`config.mk`:
```
export PLATFORM = ihp-sg13g2
export DESIGN_NAME = cs_uart_vga_ctrl
export DESIGN_NICKNAME = d
export VERILOG_FILES = /design/src/rtl/cs_uart_vga_ctrl.sv
export SDC_FILE = /design/constraint.sdc
export NUM_CORES = 1
export LEC_CHECK = 0
export BUFFER_PORTS_ARGS = -buffer_cell sg13g2_buf_2
export CAP_MARGIN = 20
export CORE_MARGIN = 30
export CORE_UTILIZATION = 44
export CTS_BUF_LIST = sg13g2_buf_8 sg13g2_buf_16
export DETAILED_ROUTE_END_ITERATION = 8
export HOLD_SLACK_MARGIN = 0.02
export PLACE_DENSITY = 0.68
export SYNTH_ARGS = -nofsm -noshare
export SYNTH_HDL_FRONTEND = slang
export SYNTH_SLANG_ARGS = --single-unit
```
`constraint.sdc`:
```
create_clock -name clk -period 5.16 [get_ports clk]
set_clock_uncertainty 0.15 [all_clocks]
set_input_delay 0.516 -clock clk [delete_from_list [all_inputs] [get_ports clk]]
set_output_delay 0.516 -clock clk [all_outputs]
set_load 0.01 [all_outputs]
```
`src/rtl/cs_uart_vga_ctrl.sv`:
```
// UART command receiver + VGA 640x480 timing; `define VGA_TEST_PATTERN_EN adds colour bars.
// Video outputs 1 clk after counters; no backpressure, each valid byte is applied the cycle after its stop bit.
module cs_uart_vga_ctrl #(
  parameter int CLKS_PER_BIT_9600 = 46880,
  parameter int PIX_DIV  = 4,
  parameter int H_ACTIVE = 640,
  parameter int H_FP     = 16,
  parameter int H_SYNC   = 96,
  parameter int H_BP     = 48,
  parameter int V_ACTIVE = 480,
  parameter int V_FP     = 10,
  parameter int V_SYNC   = 2,
  parameter int V_BP     = 33
) (
  input  logic        clk,
  input  logic        rst_n,
  input  logic        in,
  input  logic        btnHS,
  input  logic        btnVS,
  input  logic        btnUART,
  input  logic        btnVGA,
  output logic        HSYNC,
  output logic        VSYNC,
  output logic [15:0] LEDS,
  output logic [3:0]  RED,
  output logic [3:0]  GREEN,
  output logic [3:0]  BLUE
);

  localparam int BW = $clog2(CLKS_PER_BIT_9600 * 2 + 1);
  localparam int PW = (PIX_DIV > 1) ? $clog2(PIX_DIV) : 1;
  localparam logic [9:0] H_ACT_L = 10'(H_ACTIVE);
  localparam logic [9:0] H_SS    = 10'(H_ACTIVE + H_FP);
  localparam logic [9:0] H_SE    = 10'(H_ACTIVE + H_FP + H_SYNC);
  localparam logic [9:0] H_LAST  = 10'(H_ACTIVE + H_FP + H_SYNC + H_BP - 1);
  localparam logic [9:0] V_ACT_L = 10'(V_ACTIVE);
  localparam logic [9:0] V_SS    = 10'(V_ACTIVE + V_FP);
  localparam logic [9:0] V_SE    = 10'(V_ACTIVE + V_FP + V_SYNC);
  localparam logic [9:0] V_LAST  = 10'(V_ACTIVE + V_FP + V_SYNC + V_BP - 1);

  typedef enum logic [2:0] {S_IDLE, S_START, S_DATA, S_PARITY, S_STOP} rx_state_t;

  logic            r_rx_meta, r_rx;
  rx_state_t       r_state;
  logic [BW-1:0]   r_cnt, r_bit_clks, w_bit_clks, w_half;
  logic [2:0]      r_bit_idx;
  logic [7:0]      r_shift, r_last;
  logic            r_par, r_byte_vld, r_par_err, r_frm_err, r_cfg_err;
  logic [1:0]      r_baud_sel;
  logic [3:0]      r_red, r_green, r_blue;
  logic            w_pat_en;
  logic [PW-1:0]   r_pix_cnt;
  logic [9:0]      r_h, r_v;
  logic            w_pix_tick, w_active, w_hs_low, w_vs_low;
  logic [11:0]     w_rgb;

  always_ff @(posedge clk) begin
    if (rst_n) begin
      r_rx_meta <= 1'b1;
      r_rx      <= 1'b1;
    end else begin
      r_rx_meta <= in;
      r_rx      <= r_rx_meta;
    end
  end

  always_comb begin
    case (r_baud_sel)
      2'b01:   w_bit_clks = BW'(CLKS_PER_BIT_9600 * 2);
      2'b10:   w_bit_clks = BW'(CLKS_PER_BIT_9600 / 2);
      default: w_bit_clks = BW'(CLKS_PER_BIT_9600);
    endcase
  end
  assign w_half = r_bit_clks >> 1;

  // Bit period is latched at the start edge so a rate change never splits a frame.
  always_ff @(posedge clk) begin
    if (rst_n) begin
      r_state    <= S_IDLE;
      r_cnt      <= '0;
      r_bit_clks <= BW'(CLKS_PER_BIT_9600);
      r_bit_idx  <= '0;
      r_shift    <= '0;
      r_par      <= 1'b0;
      r_last     <= '0;
      r_byte_vld <= 1'b0;
      r_par_err  <= 1'b0;
      r_frm_err  <= 1'b0;
    end else begin
      r_byte_vld <= 1'b0;
      case (r_state)
        S_IDLE: begin
          if (!r_rx) begin
            r_state    <= S_START;
            r_cnt      <= '0;
            r_bit_clks <= w_bit_clks;
          end
        end
        S_START: begin
          if (r_cnt == w_half - BW'(1)) begin
            r_cnt     <= '0;
            r_bit_idx <= '0;
            r_state   <= r_rx ? S_IDLE : S_DATA;
          end else begin
            r_cnt <= r_cnt + BW'(1);
          end
        end
        S_DATA: begin
          if (r_cnt == r_bit_clks - BW'(1)) begin
            r_cnt     <= '0;
            r_shift   <= {r_rx, r_shift[7:1]};
            r_bit_idx <= r_bit_idx + 3'd1;
            if (r_bit_idx == 3'd7) r_state <= S_PARITY;
          end else begin
            r_cnt <= r_cnt + BW'(1);
          end
        end
        S_PARITY: begin
          if (r_cnt == r_bit_clks - BW'(1)) begin
            r_cnt   <= '0;
            r_par   <= r_rx;
            r_state <= S_STOP;
          end else begin
            r_cnt <= r_cnt + BW'(1);
          end
        end
        S_STOP: begin
          if (r_cnt == r_bit_clks - BW'(1)) begin
            r_cnt   <= '0;
            r_state <= S_IDLE;
            if (!r_rx) r_frm_err <= 1'b1;
            if (!(^{r_shift, r_par})) r_par_err <= 1'b1;
            if (r_rx && (^{r_shift, r_par})) begin
              r_byte_vld <= 1'b1;
              r_last     <= r_shift;
            end
          end else begin
            r_cnt <= r_cnt + BW'(1);
          end
        end
        default: r_state <= S_IDLE;
      endcase
    end
  end

  always_ff @(posedge clk) begin
    if (rst_n) begin
      r_baud_sel <= 2'b00;
      r_cfg_err  <= 1'b0;
      r_red      <= '0;
      r_green    <= '0;
      r_blue     <= '0;
    end else if (r_byte_vld) begin
      case (r_last[7:6])
        2'b10: begin
          if (r_last[1:0] == 2'b11) r_cfg_err  <= 1'b1;
          else                      r_baud_sel <= r_last[1:0];
        end
        2'b01: begin
          case (r_last[5:4])
            2'b00:   r_red   <= r_last[3:0];
            2'b01:   r_green <= r_last[3:0];
            2'b10:   r_blue  <= r_last[3:0];
            default: r_cfg_err <= 1'b1;
          endcase
        end
`ifdef VGA_TEST_PATTERN_EN
        2'b11:   ;
`endif
        default: r_cfg_err <= 1'b1;
      endcase
    end
  end

`ifdef VGA_TEST_PATTERN_EN
  logic       r_pat_en;
  logic [9:0] w_bar;
  always_ff @(posedge clk) begin
    if (rst_n)                                   r_pat_en <= 1'b0;
    else if (r_byte_vld && r_last[7:6] == 2'b11) r_pat_en <= r_last[0];
  end
  assign w_pat_en = r_pat_en;
  assign w_bar    = r_h / 10'd80;
  assign w_rgb    = r_pat_en ? {{4{w_bar[2]}}, {4{w_bar[1]}}, {4{w_bar[0]}}}
                             : {r_red, r_green, r_blue};
`else
  assign w_pat_en = 1'b0;
  assign w_rgb    = {r_red, r_green, r_blue};
`endif

  assign w_pix_tick = (r_pix_cnt == PW'(PIX_DIV - 1));

  always_ff @(posedge clk) begin
    if (rst_n) begin
      r_pix_cnt <= '0;
      r_h       <= '0;
      r_v       <= '0;
    end else if (w_pix_tick) begin
      r_pix_cnt <= '0;
      if (r_h == H_LAST) begin
        r_h <= '0;
        r_v <= (r_v == V_LAST) ? 10'd0 : r_v + 10'd1;
      end else begin
        r_h <= r_h + 10'd1;
      end
    end else begin
      r_pix_cnt <= r_pix_cnt + PW'(1);
    end
  end

  assign w_active = (r_h < H_ACT_L) && (r_v < V_ACT_L);
  assign w_hs_low = (r_h >= H_SS) && (r_h < H_SE);
  assign w_vs_low = (r_v >= V_SS) && (r_v < V_SE);

  always_ff @(posedge clk) begin
    if (rst_n) begin
      HSYNC <= ~btnHS;
      VSYNC <= ~btnVS;
      {RED, GREEN, BLUE} <= '0;
    end else begin
      HSYNC <= ~w_hs_low ^ btnHS;
      VSYNC <= ~w_vs_low ^ btnVS;
      {RED, GREEN, BLUE} <= (w_active && btnVGA) ? w_rgb : 12'h000;
    end
  end

  assign LEDS = btnUART ? {2'b00, w_pat_en, r_baud_sel, r_cfg_err, r_frm_err, r_par_err, r_last}
                        : {r_red, r_green, r_blue, r_baud_sel, r_par_err | r_frm_err, r_cfg_err};

endmodule

```
==> impl_metrics.env, run 1 <==
export IMPL_outcome="finished with violations"
export IMPL_violations="fanout limit"
export IMPL_place_gp_congestion=0.510
export IMPL_r2r_start="r_bit_clks[6]"
export IMPL_worst_slew_pin_slew_ns=0.477
export IMPL_fin_ws_ns=2.98
export IMPL_ys_seq_area_frac=0.501
export IMPL_timing_final_max_slew_violations=0
export IMPL_rrSetupSlack_ns=2.98
export IMPL_antenna_found_initial=0
export IMPL_clock_sinks=102
export IMPL_cts_buffers=17
export IMPL_first_global_vias=4167
export IMPL_place_ws_ns=2.99
export IMPL_crit_path_max_fanout=8
export IMPL_vias_per_cell=5.54
export IMPL_ys_top_cells_by_area="dfrbpq_1 50%, xnor2_1 4.9%, a21oi_1 4.4%"
export IMPL_drc=0
export IMPL_cp_required_ns=5.18
export IMPL_htree_num_levels=4
export IMPL_synth_cells=598
export IMPL_drv_fanout=1
export IMPL_clockBufferDepth=2
export IMPL_rr_worst_depth=9
export IMPL_grt_pass1_wl_um=25400
export IMPL_cts_root_buf="buf_8"
export IMPL_post_cts_setup_buffers=0
export IMPL_finalSetupViolations=0
export IMPL_grt_use_total=0.0480
export IMPL_tns_ns=0
export IMPL_synth_top_area_frac=0.501
export IMPL_clk_latency_ns=0.30
export IMPL_clk_pin_slew_worst_paths_ns=0.03
export IMPL_start_kind="register"
export IMPL_dr_pass1_iters=4
export IMPL_portBuffers=36
export IMPL_die_area_um2=44400
export IMPL_antenna_left=0
export IMPL_ys_seq_elements=102
export IMPL_start_util=0.451
export IMPL_syn_area_per_cell_um2=16.7
export IMPL_dp_hpwl_um=12000
export IMPL_rr_endpoint="r_last[4]"
export IMPL_core_area_um2=22100
export IMPL_hold_viol=0
export IMPL_rsz0062_at_grt="false"
export IMPL_avgRoutedWirePerCell_um=21.1
export IMPL_power_leakage_nw=708
export IMPL_cp_data_arrival_time_ns=2.20
export IMPL_die_y_um=211
export IMPL_antennaDiodeCount=0
export IMPL_path_class="reg2reg"
export IMPL_max_freq_ghz=0.459
export IMPL_tapCellCount=0
export IMPL_vias=4113
export IMPL_fin_nets=742
export IMPL_worstHoldPathType="reg2reg"
export IMPL_hold_buffers=0
export IMPL_maxCapViolCount=0
export IMPL_power_density_nw_per_um2=162
export IMPL_syn_cell_area_um2=9980
export IMPL_ios=37
export IMPL_min_period_ns=2.18
export IMPL_cp_end_kind="register"
export IMPL_drtIter0Drc=195
export IMPL_critPathLaunch="r_bit_clks[6]"
export IMPL_rows=39
export IMPL_fin_area_um2=11600
export IMPL_max_slew_margin_rel=0.810
export IMPL_endpoint="r_last[4]"
export IMPL_fin_crit_sh=0.422
export IMPL_grt_max_degree=17
export IMPL_wl_um=15700
export IMPL_fp_dieW_um=211
export IMPL_cts_resized=0
export IMPL_grt_remaining_overflow=0
export IMPL_dpl_cell_area_um2=10800
export IMPL_synth_top_area_cell="dfrbpq_1"
export IMPL_max_vdd_ir_drop_mv=2.33
export IMPL_area_growth_synth_to_final_pct=16.1
export IMPL_ys_types=35
export IMPL_drive_above_1_share=0.0983
export IMPL_cts_tree="built"
export IMPL_yosysWarnings=1
## state kept, by name (all words and copies together), names as in the netlist, 3 cells and up
| name | cells |
|---|---|
| r_shift | 8 |
| RED | 4 |
| r_v | 10 |
| r_red | 4 |
| BLUE | 4 |
| r_bit_idx | 3 |
| r_blue | 4 |
| r_cnt | 17 |
| r_bit_clks | 6 |
| GREEN | 4 |
| r_state | 3 |
| r_green | 4 |
| r_h | 10 |
| r_last | 8 |
## cell type report
type | count | area, um^2
clock buffers | 17 | 749
clock inverters | 10 | 54.4
fillers | 1260 | 10600
inverters | 16 | 87.1
multi-input cells | 432 | 4430
flip-flops and latches | 102 | 5000
tie cells | 102 | 740
repair buffers | 64 | 530
## cells in the mapped netlist
cell      count
a21o_1        2
a21oi_1      48
a21oi_2       8
a221oi_1      1
a22oi_1       4
and2_1       27
and3_1        1
and4_1        3
buf_1        34
buf_16        1
buf_2         6
buf_4         3
buf_8         3
dfrbpq_1    102
inv_1        16
mux2_1       16
nand2_1      57
nand2_2       8
nand2b_1     30
nand3_1      21
nand3b_1      6
nand4_1      12
nor2_1       50
nor2b_1      11
nor3_1       16
nor3_2        1
nor4_1        9
nor4_2        3
o21ai_1      22
or2_1        10
or3_1         3
or4_1         2
tiehi         1
xnor2_1      34
xor2_1       27
## layout by cell type (no fill, tap or decap)
| cell type | instances |
|---|---|
| and4_1 | 3 |
| nor3_1 | 16 |
| tiehi | 102 |
| a21o_1 | 2 |
| nand2b_1 | 30 |
| inv_1 | 26 |
| a221oi_1 | 1 |
| nor2b_1 | 11 |
| or2_1 | 10 |
| buf_16 | 16 |
| nor4_2 | 3 |
| buf_8 | 1 |
| xor2_1 | 27 |
| nand3_1 | 21 |
| a21oi_2 | 8 |
| nand2_2 | 8 |
| buf_2 | 36 |
| mux2_1 | 16 |
| a21oi_1 | 48 |
| or3_1 | 3 |
| nor4_1 | 9 |
| and2_1 | 27 |
| xnor2_1 | 34 |
| buf_1 | 28 |
| nor3_2 | 1 |
| nand4_1 | 12 |
| a22oi_1 | 4 |
| dfrbpq_1 | 102 |
| nand2_1 | 57 |
| nand3b_1 | 6 |
| and3_1 | 1 |
| or4_1 | 2 |
| nor2_1 | 50 |
| o21ai_1 | 22 |
## power by group
part	switching, mW	internal, mW
logic	0.0585	0.0327
clock network	0.232	0.470
registers	0.00796	1.08
## worst min path at each step
stage	startpoint	endpoint	slack, ns	depth (start not counted)
3_5_place_dp	r_rx_meta	r_rx	0.12	1
4_1_cts	r_blue[0]	BLUE[0]	0.13	1
6_report	r_rx_meta	r_rx	0.13	1
2_1_floorplan	r_red[1]	RED[1]	0.11	1
5_1_grt	r_blue[0]	BLUE[0]	0.14	1
3_3_place_gp	r_rx_meta	r_rx	0.12	1
## cell families (layout without fill, tap and decap cells)
family          after synthesis  count (layout)  share of synthesized area
other cells                   1             102                   0.000727
mux                          16              16                     0.0291
flops                       102             102                      0.501
compound gates               85              85                     0.0836
buf+inv                      63             107                     0.0549
simple gates                270             270                      0.242
xor+xnor                     61              61                     0.0887
## routing by layer
layer / global-route usage / routed length, um / vias to the layer above
Metal1: - / - / 2242
Metal2: 0.122 / 8870 / 1824
Metal3: 0.0752 / 6580 / 47
Metal4: 0 / 254 / 0
Metal5: 0 / 0 / -
## per-stage QoR
step                power [mW]  cells  hold slack [ns]   util
floorplan                 1.17    699            0.113      -
global placement          1.18    716            0.120  0.487
detailed placement        1.19    716            0.124  0.487
CTS                       1.89    743            0.135  0.523
global route              1.94    743            0.141  0.523
finish                    1.88    743            0.133  0.523
## worst max-delay path, cell delays in order, from the launching register on
cell      delay (ns)
dfrbpq_1        0.21
buf_1           0.18
nor3_2          0.17
xnor2_1         0.15
a221oi_1        0.13
or4_1           0.34
nor4_2          0.29
buf_1           0.24
nand2b_1        0.13
a21oi_2         0.06
(Power assumes the default switching activity.)
==> run 2: changes to the inputs <==
- clock period: 5.16 -> 2.1 ns (I/O delays scaled with it)
==> run 2 against run 1 <==
  * The run still ends with fanout limit unresolved
  * Setup slack lost 2.8 ns
  * Via count increased by 1.2%
  * Final area rose by 1.0%
  * Maximum frequency grew 12%
==> impl_metrics.env, run 2 (synthesis gave the netlist of run 1 again) <==
export IMPL_ios=37
export IMPL_hold_slack_ns=0.0773
export IMPL_final_cells=755
export IMPL_fp_dieW_um=211
export IMPL_path_class="reg2reg"
export IMPL_drc=0
export IMPL_place_ws_ns=0.186
export IMPL_max_freq_ghz=0.514
export IMPL_htree_num_levels=4
export IMPL_timing_final_max_slew_violations=0
export IMPL_first_global_vias=4214
export IMPL_fillCellCount=1243
export IMPL_crit_path_max_fanout=8
export IMPL_clockBufferDepth=2
export IMPL_totalPowerFinal_mw=4.63
export IMPL_biggestRegsByFlops="r_cnt: 17 flops, r_h: 10 flops, r_v: 10 flops"
export IMPL_clk_latency_ns=0.30
export IMPL_start_util=0.451
export IMPL_maxCapViolCount=0
export IMPL_metal3_length_um=6750
export IMPL_cts_root_buf="buf_8"
export IMPL_antennaDiodeCount=0
export IMPL_hold_viol=0
export IMPL_rows=39
export IMPL_max_slew_margin_rel=0.807
export IMPL_avgRoutedWirePerCell_um=21.4
export IMPL_place_gp_congestion=0.508
export IMPL_fin_crit_sh=0.927
export IMPL_vias=4164
export IMPL_tapCellCount=0
export IMPL_power_leakage_nw=707
export IMPL_area_growth_synth_to_final_pct=17.3
export IMPL_drtIter0Drc=215
export IMPL_wl_um=16100
export IMPL_worstHoldPathType="in2reg"
export IMPL_outcome="finished with violations"
export IMPL_violations="fanout limit"
export IMPL_cts_resized=0
export IMPL_die_y_um=211
export IMPL_drv_fanout=1
export IMPL_worst_slew_pin_slew_ns=0.484
export IMPL_grt_pass1_wl_um=26400
export IMPL_min_period_ns=1.95
export IMPL_tns_ns=0
export IMPL_fin_ws_ns=0.153
export IMPL_mostFrequentLayoutCells="102 x dfrbpq_1, 102 x tiehi, 57 x nand2_1, 50 x nor2_1, 48 x a21oi_1"
export IMPL_grt_use_total=0.0500
export IMPL_drive_above_1_share=0.0993
export IMPL_cp_end_kind="register"
export IMPL_die_area_um2=44400
export IMPL_wl_metal4_um=339
export IMPL_vias_per_cell=5.52
export IMPL_cp_required_ns=2.12
export IMPL_rsz0062_at_grt="false"
export IMPL_fin_nets=754
export IMPL_largest_register_ffs=17
export IMPL_cp_data_arrival_time_ns=1.97
export IMPL_dr_pass1_iters=4
export IMPL_dp_hpwl_um=12300
export IMPL_clk_pin_slew_worst_paths_ns=0.03
export IMPL_finalSetupViolations=0
export IMPL_max_vdd_ir_drop_mv=5.57
export IMPL_antenna_left=0
export IMPL_antenna_found_initial=0
export IMPL_clock_sinks=102
export IMPL_top_register="r_cnt"
export IMPL_metal2_length_um=9050
export IMPL_core_area_um2=22100
export IMPL_cts_buffers=17
export IMPL_grt_remaining_overflow=0
export IMPL_power_density_nw_per_um2=395
export IMPL_dp_cells=721
export IMPL_portBuffers=36
export IMPL_start_kind="register"
export IMPL_grt_max_degree=17
export IMPL_cts_tree="built"
## run 2: cell count changes in the layout (fill, tap and decap cells not counted), sizes merged
| cell | before | now |
|---|---|---|
| buf | 81 | 90 |
| dlygate4sd3 | 0 | 3 |
## run 2: what timing repair did
item / CTS / global route
endpoints found under the hold margin: 3 / 0
hold buffers: 3 / 0
setup endpoints to repair: 0 / 2
setup buffers: 0 / 4
## run 2: worst paths after layout
check / start / end / slack, ns / depth (start not counted)
worst max register to register: r_bit_clks[7] / r_last[5] / 0.15 / 9
worst min-delay path: rst_n / r_bit_clks[13] / 0.08 / 3
worst max-delay path: r_bit_clks[7] / r_last[5] / 0.15 / 9
worst min register to register: r_rx_meta / r_rx / 0.13 / 1
## run 2: critical path, stage by stage, from the launching register on
cell and delay [ns]:
dfrbpq_1 0.26, buf_1 0.16, xnor2_1 0.09, nor4_1 0.18, nand2_1 0.10, or4_1 0.24
nor4_2 0.27, buf_2 0.21, nand2b_1 0.11, a21oi_2 0.05
## run 2: power by group
group | switching (mW) | total [mW] | internal, mW
clock network | 0.572 | 1.73 | 1.15
registers | 0.0189 | 2.67 | 2.65
logic | 0.144 | 0.230 | 0.0858
## run 2: area by class of cell
| class | instances | area (um^2) | share of cell area |
|---|---|---|---|
| inverters | 16 | 87.1 | 0.00744 |
| tie cells | 102 | 740 | 0.0633 |
| multi-input cells | 432 | 4430 | 0.378 |
| clock inverters | 10 | 54.4 | 0.00465 |
| flip-flops and latches | 102 | 5000 | 0.427 |
| repair buffers | 76 | 648 | 0.0553 |
| clock buffers | 17 | 749 | 0.0640 |
## run 2: stage by stage
stage               utilization  cell area (um^2)
finish                    0.528             11700
global route              0.528             11700
detailed placement        0.488             10800
global placement          0.488             10800
floorplan                     -             10700
CTS                       0.527             11700
## run 2: layer usage
metal | share of wire | track usage
Metal4 | 0.021 | 0
Metal5 | 0.000062 | 0
Metal3 | 0.42 | 0.0756
Metal2 | 0.56 | 0.130
==> run 3: changes to the inputs <==
- ABC_AREA: not set -> 1
==> run 3 against run 2 <==
  * The flow still finishes with violations (fanout limit)
  * Hold slack got worse by 0.030 ns
  * Critical path depth rose by 1
  * Synthesized area fell by 4.5%
  * Critical path type unchanged
==> impl_metrics.env, run 3 <==
export IMPL_path_class="reg2reg"
export IMPL_max_freq_ghz=0.533
export IMPL_crit_path_max_fanout=7
export IMPL_core_area_um2=21100
export IMPL_grt_remaining_overflow=0
export IMPL_place_gp_congestion=0.513
export IMPL_rr_worst_depth=10
export IMPL_violations="fanout limit"
export IMPL_rows=38
export IMPL_drtIter0Drc=175
export IMPL_area_growth_synth_to_final_pct=19.4
export IMPL_grt_use_total=0.0493
export IMPL_hold_viol=0
export IMPL_largest_register_ffs=17
export IMPL_min_path_cells=3
export IMPL_power_density_nw_per_um2=398
export IMPL_start_kind="register"
export IMPL_max_slew_margin_rel=0.832
export IMPL_max_vdd_ir_drop_mv=3.88
export IMPL_die_y_um=207
export IMPL_dp_hpwl_um=12300
export IMPL_syn_cell_area_um2=9530
export IMPL_yosysMostFrequentCell="dfrbpq_1"
export IMPL_dr_pass1_iters=4
export IMPL_ios=37
export IMPL_antennaDiodeCount=0
export IMPL_ys_seq_elements=102
export IMPL_path_depth=10
export IMPL_ys_flop_type="dfrbpq_1"
export IMPL_synth_top_area_cell="dfrbpq_1"
export IMPL_cp_data_arrival_time_ns=1.90
export IMPL_clock_sinks=102
export IMPL_tns_ns=0
export IMPL_crit_buf_inv=1
export IMPL_synth_compound_area_share=0.111
export IMPL_yosysWarnings=1
export IMPL_final_cells=784
export IMPL_start_util=0.452
export IMPL_synth_top_area_frac=0.524
export IMPL_syn_area_per_cell_um2=15.5
export IMPL_outcome="finished with violations"
export IMPL_tapCellCount=0
export IMPL_wl_um=15500
export IMPL_clockBufferDepth=2
export IMPL_ys_top_cells_by_area="dfrbpq_1 52%, nor2_1 5.3%, a21oi_1 5.2%"
export IMPL_ys_top_cells_by_count="102 x dfrbpq_1, 87 x inv_1, 70 x nor2_1"
export IMPL_wl_metal4_um=268
export IMPL_ys_types=33
export IMPL_grt_pass1_wl_um=24800
export IMPL_synth_comb_area_leader="simple AND/OR/NAND/NOR gates"
export IMPL_timing_final_max_slew_violations=0
export IMPL_antenna_found_initial=0
export IMPL_portBuffers=36
export IMPL_antenna_left=0
export IMPL_worst_path_most_repeated_cell="xnor2_1"
export IMPL_top_register="r_cnt"
export IMPL_drc=0
export IMPL_metal2_length_um=8600
export IMPL_worstHoldPathType="in2reg"
export IMPL_fin_nets=783
export IMPL_worst_slew_pin_slew_ns=0.422
export IMPL_slowest_delay_ns=0.35
export IMPL_cp_end_kind="register"
export IMPL_drive_above_1_share=0.120
export IMPL_avgRoutedWirePerCell_um=19.8
export IMPL_synth_simple_area_share=0.243
export IMPL_synth_cells=617
export IMPL_mostFrequentLayoutCells="102 x dfrbpq_1, 102 x tiehi, 97 x inv_1, 70 x nor2_1, 64 x nand2_1"
export IMPL_vias=4166
export IMPL_grt_max_degree=17
export IMPL_biggestRegsByFlops="r_cnt: 17 flops, r_h: 10 flops, r_v: 10 flops"
export IMPL_cts_tree="built"
export IMPL_metal3_length_um=6630
export IMPL_path_cells="nor2_2, xnor2_1, xnor2_1, nand2_1, nor3_1, nand2_2, a21o_1, o21ai_1, buf_8, nor3_2"
export IMPL_htree_num_levels=4
export IMPL_min_period_ns=1.87
export IMPL_vias_per_cell=5.31
export IMPL_fillCellCount=1220
export IMPL_dp_cells=754
export IMPL_synthXorXnorAreaFrac=0.0426
export IMPL_clk_latency_ns=0.30
export IMPL_cts_root_buf="buf_8"
export IMPL_rrSetupSlack_ns=0.23
export IMPL_critPathSlowestCell="o21ai_1"
export IMPL_fp_dieW_um=207
export IMPL_synthMuxAreaShare=0
export IMPL_clk_pin_slew_worst_paths_ns=0.03
export IMPL_finalSetupViolations=0
export IMPL_first_global_vias=4230
export IMPL_rsz0062_at_grt="false"
export IMPL_cts_buffers=17
export IMPL_drv_fanout=1
export IMPL_critical_path_top_delay_family="compound AO/OA/AOI/OAI gates"
export IMPL_power_leakage_nw=650
export IMPL_fin_crit_sh=0.893
export IMPL_ys_seq_area_frac=0.524
export IMPL_die_area_um2=42900
export IMPL_cp_required_ns=2.12
export IMPL_maxCapViolCount=0
==> run 3: metrics by stage <==
stage	area [um^2]	hold WS (ns)	power, mW	setup slack, ns	utilization
3_3_place_gp	10500	0.105	2.82	0.306	0.499
5_1_grt	11400	0.0694	4.66	0.109	0.540
2_1_floorplan	10300	0.103	2.79	0.585	-
4_1_cts	11400	0.0548	4.57	0.231	0.540
6_report	11400	0.0478	4.53	0.226	0.540
3_5_place_dp	10500	0.107	2.82	0.233	0.499
==> run 3: kinds of logic after synthesis <==
family | after synthesis
compound gates | 115
xor+xnor | 28
buf+inv | 114
flops | 102
other cells | 1
simple gates | 257
==> run 3: layer usage <==
| layer | vias up | part of all wire | global-route usage |
|---|---|---|---|
| Metal1 | 2306 | - | - |
| Metal2 | 1801 | 0.55 | 0.125 |
| Metal3 | 57 | 0.43 | 0.0771 |
| Metal4 | 2 | 0.017 | 0 |
| Metal5 | - | 0.00026 | 0 |
==> run 3: area by class of cell <==
class | count | area [um^2] | share of cell area
clock inverters | 10 | 54.4 | 0.00478
clock buffers | 17 | 749 | 0.0658
multi-input cells | 400 | 3780 | 0.332
tie cells | 102 | 740 | 0.0650
inverters | 89 | 492 | 0.0432
flip-flops and latches | 102 | 5000 | 0.439
repair buffers | 64 | 573 | 0.0504
==> run 3: worst min-delay path: stages <==
cell and delay (ns):
buf_2 0.06, inv_1 0.11, nand2b_1 0.06
==> run 3: path summary, 6_finish.rpt <==
path,start,end
max reg2reg,r_bit_clks[7],r_cnt[14]
max,r_bit_clks[7],r_cnt[14]
min reg2reg,r_rx_meta,r_rx
min,rst_n,r_rx_meta
==> run 3: where the power goes <==
part	switching, mW	internal (mW)
clock network	0.570	1.15
registers	0.00991	2.64
logic	0.110	0.0446
==> run 3: timing repair <==
item | 4_1_cts | 5_1_grt
resized for setup | 0 | 0
endpoints found under the hold margin | 3 | 0
setup buffers | 0 | 0
hold buffers | 3 | 0
